**src/rtl/wb_stage.sv**
```systemverilog
// wb_stage: registered write-back stage.
// Captures the MEM bundle, aligns/extends load data, muxes the write-back
// source onto the register-file write port and holds the last committed
// write for one cycle as a bypass source.
// Optional feature macro: WB_RETIRE_CNT_EN (adds the instret counter/port).
module wb_stage #(
    parameter int XLEN           = 32,
    parameter int REG_ADDR_WIDTH = 5,
    parameter int CNT_WIDTH      = 64
) (
    input  logic                      clk,
    input  logic                      rst,
    input  logic                      in_valid,
    output logic                      in_ready,
    input  logic                      stall,
    input  logic                      flush,
    input  logic [XLEN-1:0]           mem_rdata,
    input  logic [XLEN-1:0]           alu_result,
    input  logic [XLEN-1:0]           pc_plus4,
    input  logic [XLEN-1:0]           csr_rdata,
    input  logic [1:0]                wb_sel,
    input  logic [2:0]                load_type,
    input  logic [REG_ADDR_WIDTH-1:0] rd_addr,
    input  logic                      reg_write,
    output logic                      rf_we,
    output logic [REG_ADDR_WIDTH-1:0] rf_waddr,
    output logic [XLEN-1:0]           rf_wdata,
    output logic                      byp_valid,
    output logic [REG_ADDR_WIDTH-1:0] byp_addr,
    output logic [XLEN-1:0]           byp_data
`ifdef WB_RETIRE_CNT_EN
    ,
    output logic [CNT_WIDTH-1:0]      instret
`endif
);

    localparam int OFF_W = $clog2(XLEN / 8);
    localparam logic [OFF_W-1:0] HALF_MASK = ~OFF_W'(1);
    localparam logic [OFF_W-1:0] WORD_MASK = ~OFF_W'(3);

    logic                      r_valid;
    logic [XLEN-1:0]           r_mem_rdata;
    logic [XLEN-1:0]           r_alu_result;
    logic [XLEN-1:0]           r_pc_plus4;
    logic [XLEN-1:0]           r_csr_rdata;
    logic [1:0]                r_wb_sel;
    logic [2:0]                r_load_type;
    logic [REG_ADDR_WIDTH-1:0] r_rd;
    logic                      r_reg_write;
    logic                      r_byp_valid;
    logic [REG_ADDR_WIDTH-1:0] r_byp_addr;
    logic [XLEN-1:0]           r_byp_data;

    logic                      w_capture;
    logic [OFF_W-1:0]          w_off_b;
    logic [OFF_W-1:0]          w_off_h;
    logic [OFF_W-1:0]          w_off_w;
    logic [XLEN-1:0]           w_sh_b;
    logic [XLEN-1:0]           w_sh_h;
    logic [XLEN-1:0]           w_sh_w;
    logic [7:0]                w_byte;
    logic [15:0]               w_half;
    logic [31:0]               w_word;
    logic [XLEN-1:0]           w_load;
    logic [XLEN-1:0]           w_wdata;
    logic                      w_we;

    assign in_ready  = !stall;
    // flush wins over capture: a bundle offered during flush is dropped
    assign w_capture = in_valid && !stall && !flush;

    // Stage register: capture an accepted bundle, otherwise drop valid
    always_ff @(posedge clk) begin
        if (rst) begin
            r_valid      <= 1'b0;
            r_mem_rdata  <= '0;
            r_alu_result <= '0;
            r_pc_plus4   <= '0;
            r_csr_rdata  <= '0;
            r_wb_sel     <= '0;
            r_load_type  <= '0;
            r_rd         <= '0;
            r_reg_write  <= 1'b0;
        end else begin
            r_valid <= w_capture;
            if (w_capture) begin
                r_mem_rdata  <= mem_rdata;
                r_alu_result <= alu_result;
                r_pc_plus4   <= pc_plus4;
                r_csr_rdata  <= csr_rdata;
                r_wb_sel     <= wb_sel;
                r_load_type  <= load_type;
                r_rd         <= rd_addr;
                r_reg_write  <= reg_write;
            end
        end
    end

    // Lane selection: half and word loads ignore the low offset bits
    assign w_off_b = r_alu_result[OFF_W-1:0];
    assign w_off_h = w_off_b & HALF_MASK;
    assign w_off_w = w_off_b & WORD_MASK;
    assign w_sh_b  = r_mem_rdata >> {w_off_b, 3'b000};
    assign w_sh_h  = r_mem_rdata >> {w_off_h, 3'b000};
    assign w_sh_w  = r_mem_rdata >> {w_off_w, 3'b000};
    assign w_byte  = w_sh_b[7:0];
    assign w_half  = w_sh_h[15:0];
    assign w_word  = w_sh_w[31:0];

    // Load extension; on XLEN=32 the word lane is the whole word, so LD/LWU fall out as LW
    always_comb begin
        w_load = XLEN'(signed'(w_word));
        case (r_load_type)
            3'b000:  w_load = XLEN'(signed'(w_byte));
            3'b001:  w_load = XLEN'(signed'(w_half));
            3'b011:  w_load = r_mem_rdata;
            3'b100:  w_load = XLEN'(w_byte);
            3'b101:  w_load = XLEN'(w_half);
            3'b110:  w_load = XLEN'(w_word);
            default: w_load = XLEN'(signed'(w_word));
        endcase
    end

    // Write-back source select
    always_comb begin
        w_wdata = r_alu_result;
        case (r_wb_sel)
            2'b01:   w_wdata = w_load;
            2'b10:   w_wdata = r_pc_plus4;
            2'b11:   w_wdata = r_csr_rdata;
            default: w_wdata = r_alu_result;
        endcase
    end

    assign w_we     = r_valid && r_reg_write && (r_rd != '0);
    assign rf_we    = w_we;
    assign rf_waddr = r_rd;
    assign rf_wdata = w_wdata;

    // Bypass hold: remember the write for exactly one cycle; flush kills the valid
    always_ff @(posedge clk) begin
        if (rst) begin
            r_byp_valid <= 1'b0;
            r_byp_addr  <= '0;
            r_byp_data  <= '0;
        end else begin
            r_byp_valid <= w_we && !flush;
            if (w_we) begin
                r_byp_addr <= r_rd;
                r_byp_data <= w_wdata;
            end
        end
    end

    assign byp_valid = r_byp_valid;
    assign byp_addr  = r_byp_addr;
    assign byp_data  = r_byp_data;

`ifdef WB_RETIRE_CNT_EN
    logic [CNT_WIDTH-1:0] r_instret;

    // Retire counter: every valid bundle counts, wrapping naturally
    always_ff @(posedge clk) begin
        if (rst) begin
            r_instret <= '0;
        end else if (r_valid) begin
            r_instret <= r_instret + CNT_WIDTH'(1);
        end
    end

    assign instret = r_instret;
`else
    logic w_unused_cnt_width;
    assign w_unused_cnt_width = (CNT_WIDTH != 0);
`endif

endmodule

```
**config.mk**
```make
export PLATFORM = ihp-sg13g2
export DESIGN_NAME = wb_stage
export DESIGN_NICKNAME = d
export VERILOG_FILES = /design/src/rtl/wb_stage.sv
export SDC_FILE = /design/constraint.sdc
export NUM_CORES = 1
export LEC_CHECK = 0
export BUFFER_PORTS_ARGS = -buffer_cell sg13g2_buf_2
export CORE_MARGIN = 25
export CORE_UTILIZATION = 40
export CTS_CLUSTER_SIZE = 6
export DETAILED_ROUTE_END_ITERATION = 6
export PLACE_DENSITY_LB_ADDON = 0.2
export SLEW_MARGIN = 20
export SYNTH_ARGS = -nofsm -noshare
export SYNTH_HDL_FRONTEND = slang
export SYNTH_SLANG_ARGS = --single-unit
export TNS_END_PERCENT = 100
```
**constraint.sdc**
```tcl
create_clock -name clk -period 2.21 [get_ports clk]
set_input_delay 0.442 -clock clk [delete_from_list [all_inputs] [get_ports clk]]
set_output_delay 0.442 -clock clk [all_outputs]
set_load 0.05 [all_outputs]
```
-- Yosys cells after proc, flatten, opt, wreduce, memory -nomap -nowiden
Index checks and enable logic that the tools add are counted.
- bits in registers: 178
- latch bits: 0
- bits in writable memories: 0
- memory bits (read-only): 0
- bits of input ports: 144
- output and inout port bits: 77
- word-level logic and storage cells: 31
- memories kept: 0
- add/sub/neg operators: 0
- $mul: 0
- div/mod/pow operators: 0
- order comparisons: 0
- equal/unequal tests: 6
- shift operators: 2
- muxes and demuxes: 2
- bitwise logic cells: 0
- reduce and logical (&&, ||, !) cells: 9
- operators by type and width (cell ; number):
    $pmux W32 S4 ; 1
    $pmux W32 S3 ; 1
    $shr A32 B5 Y16 ; 1
    $shr A32 B5 Y8 ; 1
    $eq A3 B3 Y1 const B ; 2
    $logic_and A1 B1 Y1 ; 5
    $reduce_bool A5 Y1 ; 1
    $eq A2 B2 Y1 const B ; 2
    $eq A3 B1 Y1 const B ; 1
    $logic_not A3 Y1 ; 1
    $eq A2 B1 Y1 const B ; 1
    $logic_not A1 Y1 ; 2

-- Depth between registers and ports, before layout
Gate-level depths: netlist of run 1.
- depth after elaboration: 3
- mapped depth: 9
- mapped depth without buffers: 5

-- Worst setup path before layout of run 1
Ideal clock, no wire load.
- kind: flip-flop to output port
- start: register r_alu_result[1]
- end: output rf_wdata[16]
- arrival: 1227 ps
- data required time: 1768 ps
- setup slack: 541 ps
- cell stages (with the launch flop): 8
- path buffers: 3
- cell sequence: dfrbpq_1 buf_4 mux2_1 and2_1 o21ai_1 buf_4 buf_2 nand3_1
- word-level cells in the longest chain between the ends: 3
- elaborated cells between the ends (all ways): 4
- classes of those cells: 2 x shift; 2 x mux
- RTL lines (element ; line ; text):
    start: declaration ; 43 ; logic [XLEN-1:0] r_alu_result;
    start signal: assignment ; 88 ; r_alu_result <= alu_result;
    $shr A32 B5 Y8 / $shr A32 B5 Y16 (equally long branches) ; 103, 104 ;
    $pmux W32 S4 (*) ; 113 ; case (r_load_type)
    $pmux W32 S3 (*) ; 127 ; case (r_wb_sel)
    end: declaration ; 27 ; output logic [XLEN-1:0] rf_wdata,
Mark *: on every way between the ends. The rest lies on a longest branch, timed or not.

-- Final worst setup path of run 1
- start: register r_alu_result[1]
- end: output rf_wdata[3]
The elaborated chain is that of the path after synthesis.

==> results of run 1 <==
==> worst min-delay path by stage <==
stage	start	endpoint	slack, ps	depth (start not counted)
floorplan	r_pc_plus4[0]	r_pc_plus4[0]	280	2
global placement	byp_addr[1]	byp_addr[1]	290	2
detailed placement	r_csr_rdata[29]	r_csr_rdata[29]	290	2
CTS	flush	byp_valid	180	2
global route	flush	byp_valid	170	2
finish	flush	byp_valid	200	2
==> cell type report <==
type / count / area, um2
flip-flops and latches: 178 / 8720
clock inverters: 14 / 76.2
clock buffers: 49 / 1500
multi-input cells: 719 / 6610
repair buffers: 347 / 2960
tie cells: 178 / 1290
fillers: 2279 / 18200
inverters: 8 / 43.5
==> cell families after synthesis <==
kind of cell / count (synthesis) / share of synthesized area (%)
AOI/OAI and AO/OA: 266 / 15.9
other: 1 / 0.0448
muxes: 49 / 5.49
buffers and inverters: 97 / 5.44
and+or+nand+nor: 404 / 19.3
DFF: 178 / 53.8
==> registers in the layout, summed over array words and instances (netlist names), 2 cells and up <==
name	cells
byp_data	32
r_alu_result	32
r_csr_rdata	32
r_mem_rdata	32
r_pc_plus4	32
byp_addr	5
rf_waddr	5
r_load_type	3
r_wb_sel	2
==> critical path: stages (launching register included) <==
cell	delay (ps)
dfrbpq_1	220
buf_2	150
buf_2	140
buf_2	140
mux2_1	180
a22oi_1	100
a21o_1	150
nand2_1	50
buf_2	150
==> synth_stat cells <==
cell type	count
nor2_2	1
inv_1	8
nor2_1	6
and4_1	1
a21o_1	17
nand4_1	15
dfrbpq_1	178
nand2_1	320
nor3_2	1
or2_1	1
buf_1	50
nand2b_1	1
nand3_1	17
nor4_1	1
a22oi_1	56
o21ai_1	34
buf_2	25
buf_8	5
buf_4	9
mux2_1	49
nor3_1	1
tiehi	1
a21oi_1	159
and3_1	3
nand3b_1	1
and2_1	20
nor2b_1	15
==> placed cells by master, fill, tap and decap left out, types with 5 or more instances in the layout <==
cell	count
nor2b_1	15
and2_1	20
buf_8	33
a21o_1	17
nand4_1	15
dfrbpq_1	177
buf_1	110
buf_16	16
nand2_1	320
a22oi_1	56
o21ai_1	34
nand3_1	17
inv_1	22
buf_2	235
nor2_1	5
mux2_1	49
tiehi	178
a21oi_1	159
==> timing repair <==
item                                    in CTS  in global routing
setup buffers                                0                  0
endpoints found under the setup margin       9                 24
gates resized for setup                      3                 11
pin swaps                                    0                  1
endpoints found under the hold margin        0                  0
==> layer usage <==
layer / up-vias / routed length [um] / track usage (%)
Metal1: 4327 / - / -
Metal2: 3692 / 23100 / 22.6
Metal3: 148 / 19000 / 14.1
Metal4: 2 / 1080 / 0.131
Metal5: - / 41 / 0
==> power breakdown <==
part           switching, mW  internal (mW)  total, mW
registers             0.0393           4.46       4.50
logic                  0.268          0.167      0.435
clock network           1.06           2.17       3.23
==> flow_summary.json, run 1 <==
{
  "dp_hpwl_mm": 35.7,
  "cts_buffers": 49,
  "min_path_type": "primary input to flip-flop",
  "initial_core_util_pct": 41.1,
  "die_y_um": 251,
  "setup_viol": 0,
  "max_freq_ghz": 0.477,
  "wl_per_cell_um": 28.9,
  "synth_seq_area_share_pct": 53.8,
  "insertion_delay_ps": 370,
  "max_slew_margin_pct": 86.2,
  "grt_pass1_wl_mm": 63.0,
  "ys_seq_elements": 178,
  "via_per_inst": 5.47,
  "crit_required_ps": 1770,
  "avgSynthCellArea_um2": 16.3,
  "dr.first_iter.drc_count": 434,
  "fin_hold_ws_ps": 201,
  "fin_cells": 1493,
  "cap_violations": 0,
  "final_core_util_pct": 53.8,
  "yosys_warnings": 1,
  "io_buffer_count": 220,
  "fin_nets": 1625,
  "drt-total-wl_mm": 43.2,
  "syn_area_mm2": 0.0162,
  "fin_area_mm2": 0.0212,
  "clk_pin_slew_ps": 30,
  "power_density_mw_per_mm2": 385,
  "num_vias": 8169,
  "hold_viol": 0,
  "crit_start": "r_alu_result[1]",
  "grt_max_degree": 17,
  "antenna_found_initial": 0,
  "crit_path_end": "rf_wdata[3]",
  "core_area_mm2": 0.0394,
  "p_leak_nw": 1240,
  "synth.top_cell.area_share_pct": 53.8,
  "fin_crit_sh_pct": 94.8,
  "drive_above_1_share_pct": 19.5,
  "htreeDepth": 5,
  "setup_ws_ps": 116,
  "num_rows": 52,
  "grt_pass1_vias": 8555,
  "grt_use_total_pct": 8.98,
  "dpl_cell_area_mm2": 0.0196,
  "cts_sinks": 178,
  "crit_type": "flip-flop to primary output",
  "power_mw": 8.17,
  "cp-end-kind": "primary output",
  "drv_fanout": 1,
  "root_buffer": "buf_8",
  "synth.distinct_cells": 27,
  "fin_tns_setup_ps": 0,
  "placed_cells": 1430,
  "layout_min_cycle_time_ps": 2090,
  "reg2reg_to": "byp_data[30]",
  "fin_skew_ps": 5.70,
  "taps": 0,
  "final-max-slew-violation-count": 0,
  "yosys-top-cells-area": "dfrbpq_1 54%, nand2_1 14%, a21oi_1 8.9%",
  "dp_slack_ps": 320,
  "dieArea_mm2": 0.0631,
  "tritoncts": "built",
  "synth_top_area_cell": "dfrbpq_1",
  "postSynthCellCount": 995,
  "rrSetupSlack_ps": 740,
  "grt-ovfl-total": 0,
  "cts_hold_buf": 0,
  "r2r_cells": 7,
  "violations": "fanout limit",
  "rsz0062_at_grt": "no",
  "clk_path_buf_depth": 3,
  "drt.antenna.violating_nets": 0,
  "boundaryPins": 221,
  "antennaDiodeCount": 0,
  "ir_drop_mv": 14.0,
  "synthToLayoutAreaGrowth_pct": 30.8,
  "start_kind": "flip-flop",
  "drc": 0,
  "worstMarginPinSlew_ps": 347,
  "cp_max_fo": 7,
  "outcome": "finished with violations",
  "critPathArrivalTime_ps": 1650,
  "drt-pass1-iter-count": 4,
  "gp_congestion": 0.545,
  "r2r-start": "rf_waddr[0]",
  "die_width_um": 251
}
(Power assumes the default switching activity.)
==> inputs of run 2 (changes only) <==
Settings changed: CELL_PAD_IN_SITES_DETAIL_PLACEMENT from default to 1, CELL_PAD_IN_SITES_GLOBAL_PLACEMENT from default to 2, CORE_UTILIZATION 40 to 38, SKIP_LAST_GASP from default to 1.
==> flow_summary.json, run 2 (synthesis results as in run 1) <==
{
  "max_slew_margin_pct": 82.8,
  "drive_above_1_share_pct": 19.6,
  "taps": 0,
  "dieArea_mm2": 0.0658,
  "grt_busiest_layer": "Metal2",
  "cp-end-kind": "primary output",
  "mostFrequentLayoutCells": "320 x nand2_1, 236 x buf_2, 178 x dfrbpq_1, 178 x tiehi, 159 x a21oi_1",
  "gp_congestion": 0.544,
  "htreeDepth": 5,
  "r2r-start": "rf_waddr[0]",
  "grt_pass1_vias": 8932,
  "rsz0062_at_grt": "no",
  "fin_area_mm2": 0.0213,
  "start_kind": "flip-flop",
  "dpl_cell_area_mm2": 0.0196,
  "use_metal2_pct": 23.5,
  "ir_drop_mv": 8.46,
  "core_area_mm2": 0.0420,
  "crit_path_end": "rf_wdata[21]",
  "antenna_found_initial": 0,
  "synthToLayoutAreaGrowth_pct": 31.5,
  "cp_max_fo": 8,
  "setup_viol": 0,
  "drv_fanout": 1,
  "grt_use_total_pct": 9.40,
  "layout_commonest_cell": "nand2_1",
  "tritoncts": "built",
  "fin_crit_sh_pct": 94.4,
  "grt_pass1_wl_mm": 68.3,
  "crit_start": "r_alu_result[1]",
  "fin_skew_ps": 6.82,
  "fin_tns_setup_ps": 0,
  "placed_cells": 1433,
  "io_buffer_count": 220,
  "fin_nets": 1633,
  "reg2reg_to": "byp_data[16]",
  "grt-ovfl-total": 0,
  "drt-pass1-iter-count": 4,
  "root_buffer": "buf_8",
  "die_width_um": 257,
  "hold_viol": 0,
  "dr.first_iter.drc_count": 335,
  "final-max-slew-violation-count": 0,
  "clk_pin_slew_ps": 30,
  "violations": "fanout limit",
  "wl_per_cell_um": 31.2,
  "dp_hpwl_mm": 38.7,
  "final_core_util_pct": 50.7,
  "cts_sinks": 178,
  "worstMarginPinSlew_ps": 432,
  "insertion_delay_ps": 380,
  "critPathArrivalTime_ps": 1640,
  "cp_top_family": "buffers and inverters",
  "crit_type": "flip-flop to primary output",
  "hp-start": "flush",
  "rrSetupSlack_ps": 590,
  "cp.depth": 8,
  "crit_required_ps": 1770,
  "worstPathCellList": "mux2_1, and3_1, o21ai_1, buf_8, buf_1, buf_2, nand3_1, buf_2",
  "cts_hold_buf": 0,
  "max_freq_ghz": 0.480,
  "p_leak_nw": 1270,
  "cts_buffers": 49,
  "critPathBufInv": 4,
  "cap_violations": 0,
  "num_vias": 8162,
  "crit_path_top_delay_cell": "dfrbpq_1",
  "min_path_type": "primary input to flip-flop",
  "die_y_um": 257,
  "clk_path_buf_depth": 3,
  "antennaDiodeCount": 0,
  "r2r_cells": 8,
  "grt_max_degree": 17,
  "initial_core_util_pct": 38.6,
  "grtUsagemetal3_pct": 14.9,
  "via_per_inst": 5.44,
  "num_rows": 54,
  "layout_min_cycle_time_ps": 2090,
  "max_stage_delay_ps": 260,
  "metal4_usage_pct": 0.0992,
  "drt.antenna.violating_nets": 0,
  "boundaryPins": 221,
  "cp_common_cell": "buf_2",
  "power_density_mw_per_mm2": 385,
  "outcome": "finished with violations",
  "drt-total-wl_mm": 46.9,
  "fin_cells": 1501,
  "drc": 0
}
## run 2: cell count changes in the layout (fill, tap and decap cells not counted), sizes merged
| cell | previous run | this run |
|---|---|---|
| buf | 396 | 404 |
## run 2: power by group
group	internal [mW]	switching [mW]
Combinational	0.172	0.276
Clock	2.17	1.09
Sequential	4.46	0.0417
Total	6.80	1.41
## run 2: worst min path at each step
stage,depth (start not counted),end,slack (ps)
after global placement,2,r_pc_plus4[2],290
after global routing,2,byp_valid,170
final,2,byp_valid,190
after detailed placement,2,byp_addr[4],290
after floorplan,2,r_pc_plus4[0],280
after CTS,2,byp_valid,170
## run 2: routing by layer
| metal | vias up | routed length, um | share of wire [%] |
|---|---|---|---|
| Metal1 | 4353 | - | - |
| Metal2 | 3732 | 25600 | 55 |
| Metal3 | 77 | 20700 | 44 |
| Metal4 | 0 | 646 | 1.4 |
| Metal5 | - | 0 | 0 |
## run 2: timing repair
| action | in CTS | in global routing |
|---|---|---|
| setup endpoints to repair | 18 | 28 |
| gates cloned | 0 | 0 |
| pin swaps | 1 | 1 |
| gates resized for setup | 1 | 8 |
| setup buffers | 2 | 3 |
## run 2: final cells by class
cell class | count | area [um2]
multi-input cells | 719 | 6610
repair buffers | 355 | 3070
flip-flops and latches | 178 | 8720
tie cells | 178 | 1290
inverters | 8 | 43.5
fillers | 2944 | 20700
clock buffers | 49 | 1500
clock inverters | 14 | 76.2
## run 2: stage by stage
step	worst slack (ps)	hold WS, ps	power (mW)
after global placement	272	285	4.98
after CTS	31.2	170	8.24
after global routing	9.05	168	8.44
after detailed placement	290	291	4.99
final	125	193	8.21
after floorplan	541	277	4.78
==> inputs of run 3 (changes only) <==
Settings changed: CORE_ASPECT_RATIO from default to 0.8.
==> flow_summary.json, run 3 (synthesis results as in run 1) <==
{
  "outcome": "finished with violations",
  "violations": "fanout limit",
  "synthToLayoutAreaGrowth_pct": 31.0,
  "initial_core_util_pct": 38.8,
  "cts_sinks": 178,
  "ir_drop_mv": 6.67,
  "fin_crit_sh_pct": 94.5,
  "grt_max_degree": 17,
  "cp-end-kind": "primary output",
  "power_mw": 8.22,
  "setup_viol": 0,
  "multi_input_area_mm2": 0.00661,
  "placed_cells": 1428,
  "dp_slack_ps": 384,
  "antenna_found_initial": 0,
  "layout_min_cycle_time_ps": 2090,
  "mostFrequentLayoutCells": "320 x nand2_1, 237 x buf_2, 178 x tiehi",
  "num_vias": 8131,
  "core_area_mm2": 0.0418,
  "fin_area_mm2": 0.0212,
  "route.metal3.wl_mm": 20.6,
  "fin_tns_setup_ps": 0,
  "grt-ovfl-total": 0,
  "crit_required_ps": 1770,
  "min_path_type": "primary input to flip-flop",
  "hold_viol": 0,
  "grt_pass1_vias": 8954,
  "root_buffer": "buf_8",
  "via_per_inst": 5.44,
  "critPathArrivalTime_ps": 1650,
  "clk_pin_slew_ps": 30,
  "setup_ws_ps": 121,
  "seq_area_mm2": 0.00872,
  "dieArea_mm2": 0.0659,
  "power_density_mw_per_mm2": 387,
  "cts_buffers": 49,
  "dp_hpwl_mm": 38.4,
  "grt_pass1_wl_mm": 68.3,
  "antennaDiodeCount": 0,
  "start_kind": "flip-flop",
  "clk_path_buf_depth": 3,
  "die_width_um": 281,
  "crit_type": "flip-flop to primary output",
  "wl_per_cell_um": 31.0,
  "max_slew_margin_pct": 78.5,
  "tritoncts": "built",
  "grt_use_total_pct": 9.17,
  "boundaryPins": 221,
  "final_core_util_pct": 50.8,
  "p_leak_nw": 1260,
  "drc": 0,
  "io_buffer_count": 220,
  "drt.antenna.violating_nets": 0,
  "fillers": 2928,
  "gp_congestion": 0.546,
  "worstMarginPinSlew_ps": 540,
  "fin_nets": 1626,
  "fin_cells": 1494,
  "cp_max_fo": 8,
  "drv_fanout": 1,
  "rsz0062_at_grt": "no",
  "cap_violations": 0,
  "drive_above_1_share_pct": 19.6,
  "fin_skew_ps": 5.42,
  "wl_metal4_um": 825,
  "drt-total-wl_mm": 46.4,
  "taps": 0,
  "insertion_delay_ps": 380,
  "dr.first_iter.drc_count": 441,
  "htreeDepth": 5,
  "drt-pass1-iter-count": 4,
  "die_y_um": 235,
  "max_freq_ghz": 0.479,
  "final-max-slew-violation-count": 0,
  "metal2_length_mm": 24.9,
  "layout_commonest_cell": "nand2_1",
  "dpl_cell_area_mm2": 0.0196,
  "fin_hold_ws_ps": 200,
  "num_rows": 48
}
run 3: cell count changes in the layout (fill, tap and decap cells not counted), sizes merged:
cell / previous run / this run
buf: 404 / 397
run 3: final timing paths:
check                                     start               to  slack, ps  depth (start not counted)
worst max-delay path             r_load_type[1]      rf_wdata[3]        120                          7
worst min register to register  r_alu_result[4]  r_alu_result[4]        290                          2
worst max register to register      rf_waddr[0]      byp_data[6]        630                          7
worst min-delay path                      flush        byp_valid        200                          2
run 3: repair_timing:
| item | CTS | global route |
|---|---|---|
| setup endpoints to repair | 6 | 26 |
| gates cloned | 0 | 0 |
| resized for setup | 2 | 6 |
| setup buffers | 1 | 2 |
| hold endpoints to repair | 0 | 0 |
| hold buffers | 0 | 0 |
| pin swaps | 1 | 1 |
run 3: layout make-up:
cell class | count | share of cell area [%]
tie cells | 178 | 6.09
repair buffers | 348 | 14.0
inverters | 8 | 0.205
flip-flops and latches | 178 | 41.1
clock inverters | 14 | 0.359
clock buffers | 49 | 7.09
multi-input cells | 719 | 31.1
run 3: critical path: stages (launching register included):
cell,delay [ps]
dfrbpq_1,210
inv_1,110
and3_1,240
buf_1,200
a22oi_1,90
a21o_1,160
nand2_1,90
buf_2,170
run 3: layer usage:
layer   global-route usage (%)  vias up  part of all wire, %
Metal5                       0        -                0.015
Metal3                    14.8       75                   44
Metal1                       -     4338                    -
Metal4                  0.0784        2                  1.8
Metal2                    22.7     3716                   54
run 3: where the power goes:
group | total, mW | switching [mW] | internal, mW
Combinational | 0.441 | 0.272 | 0.169
Sequential | 4.51 | 0.0433 | 4.46
Clock | 3.27 | 1.10 | 2.17
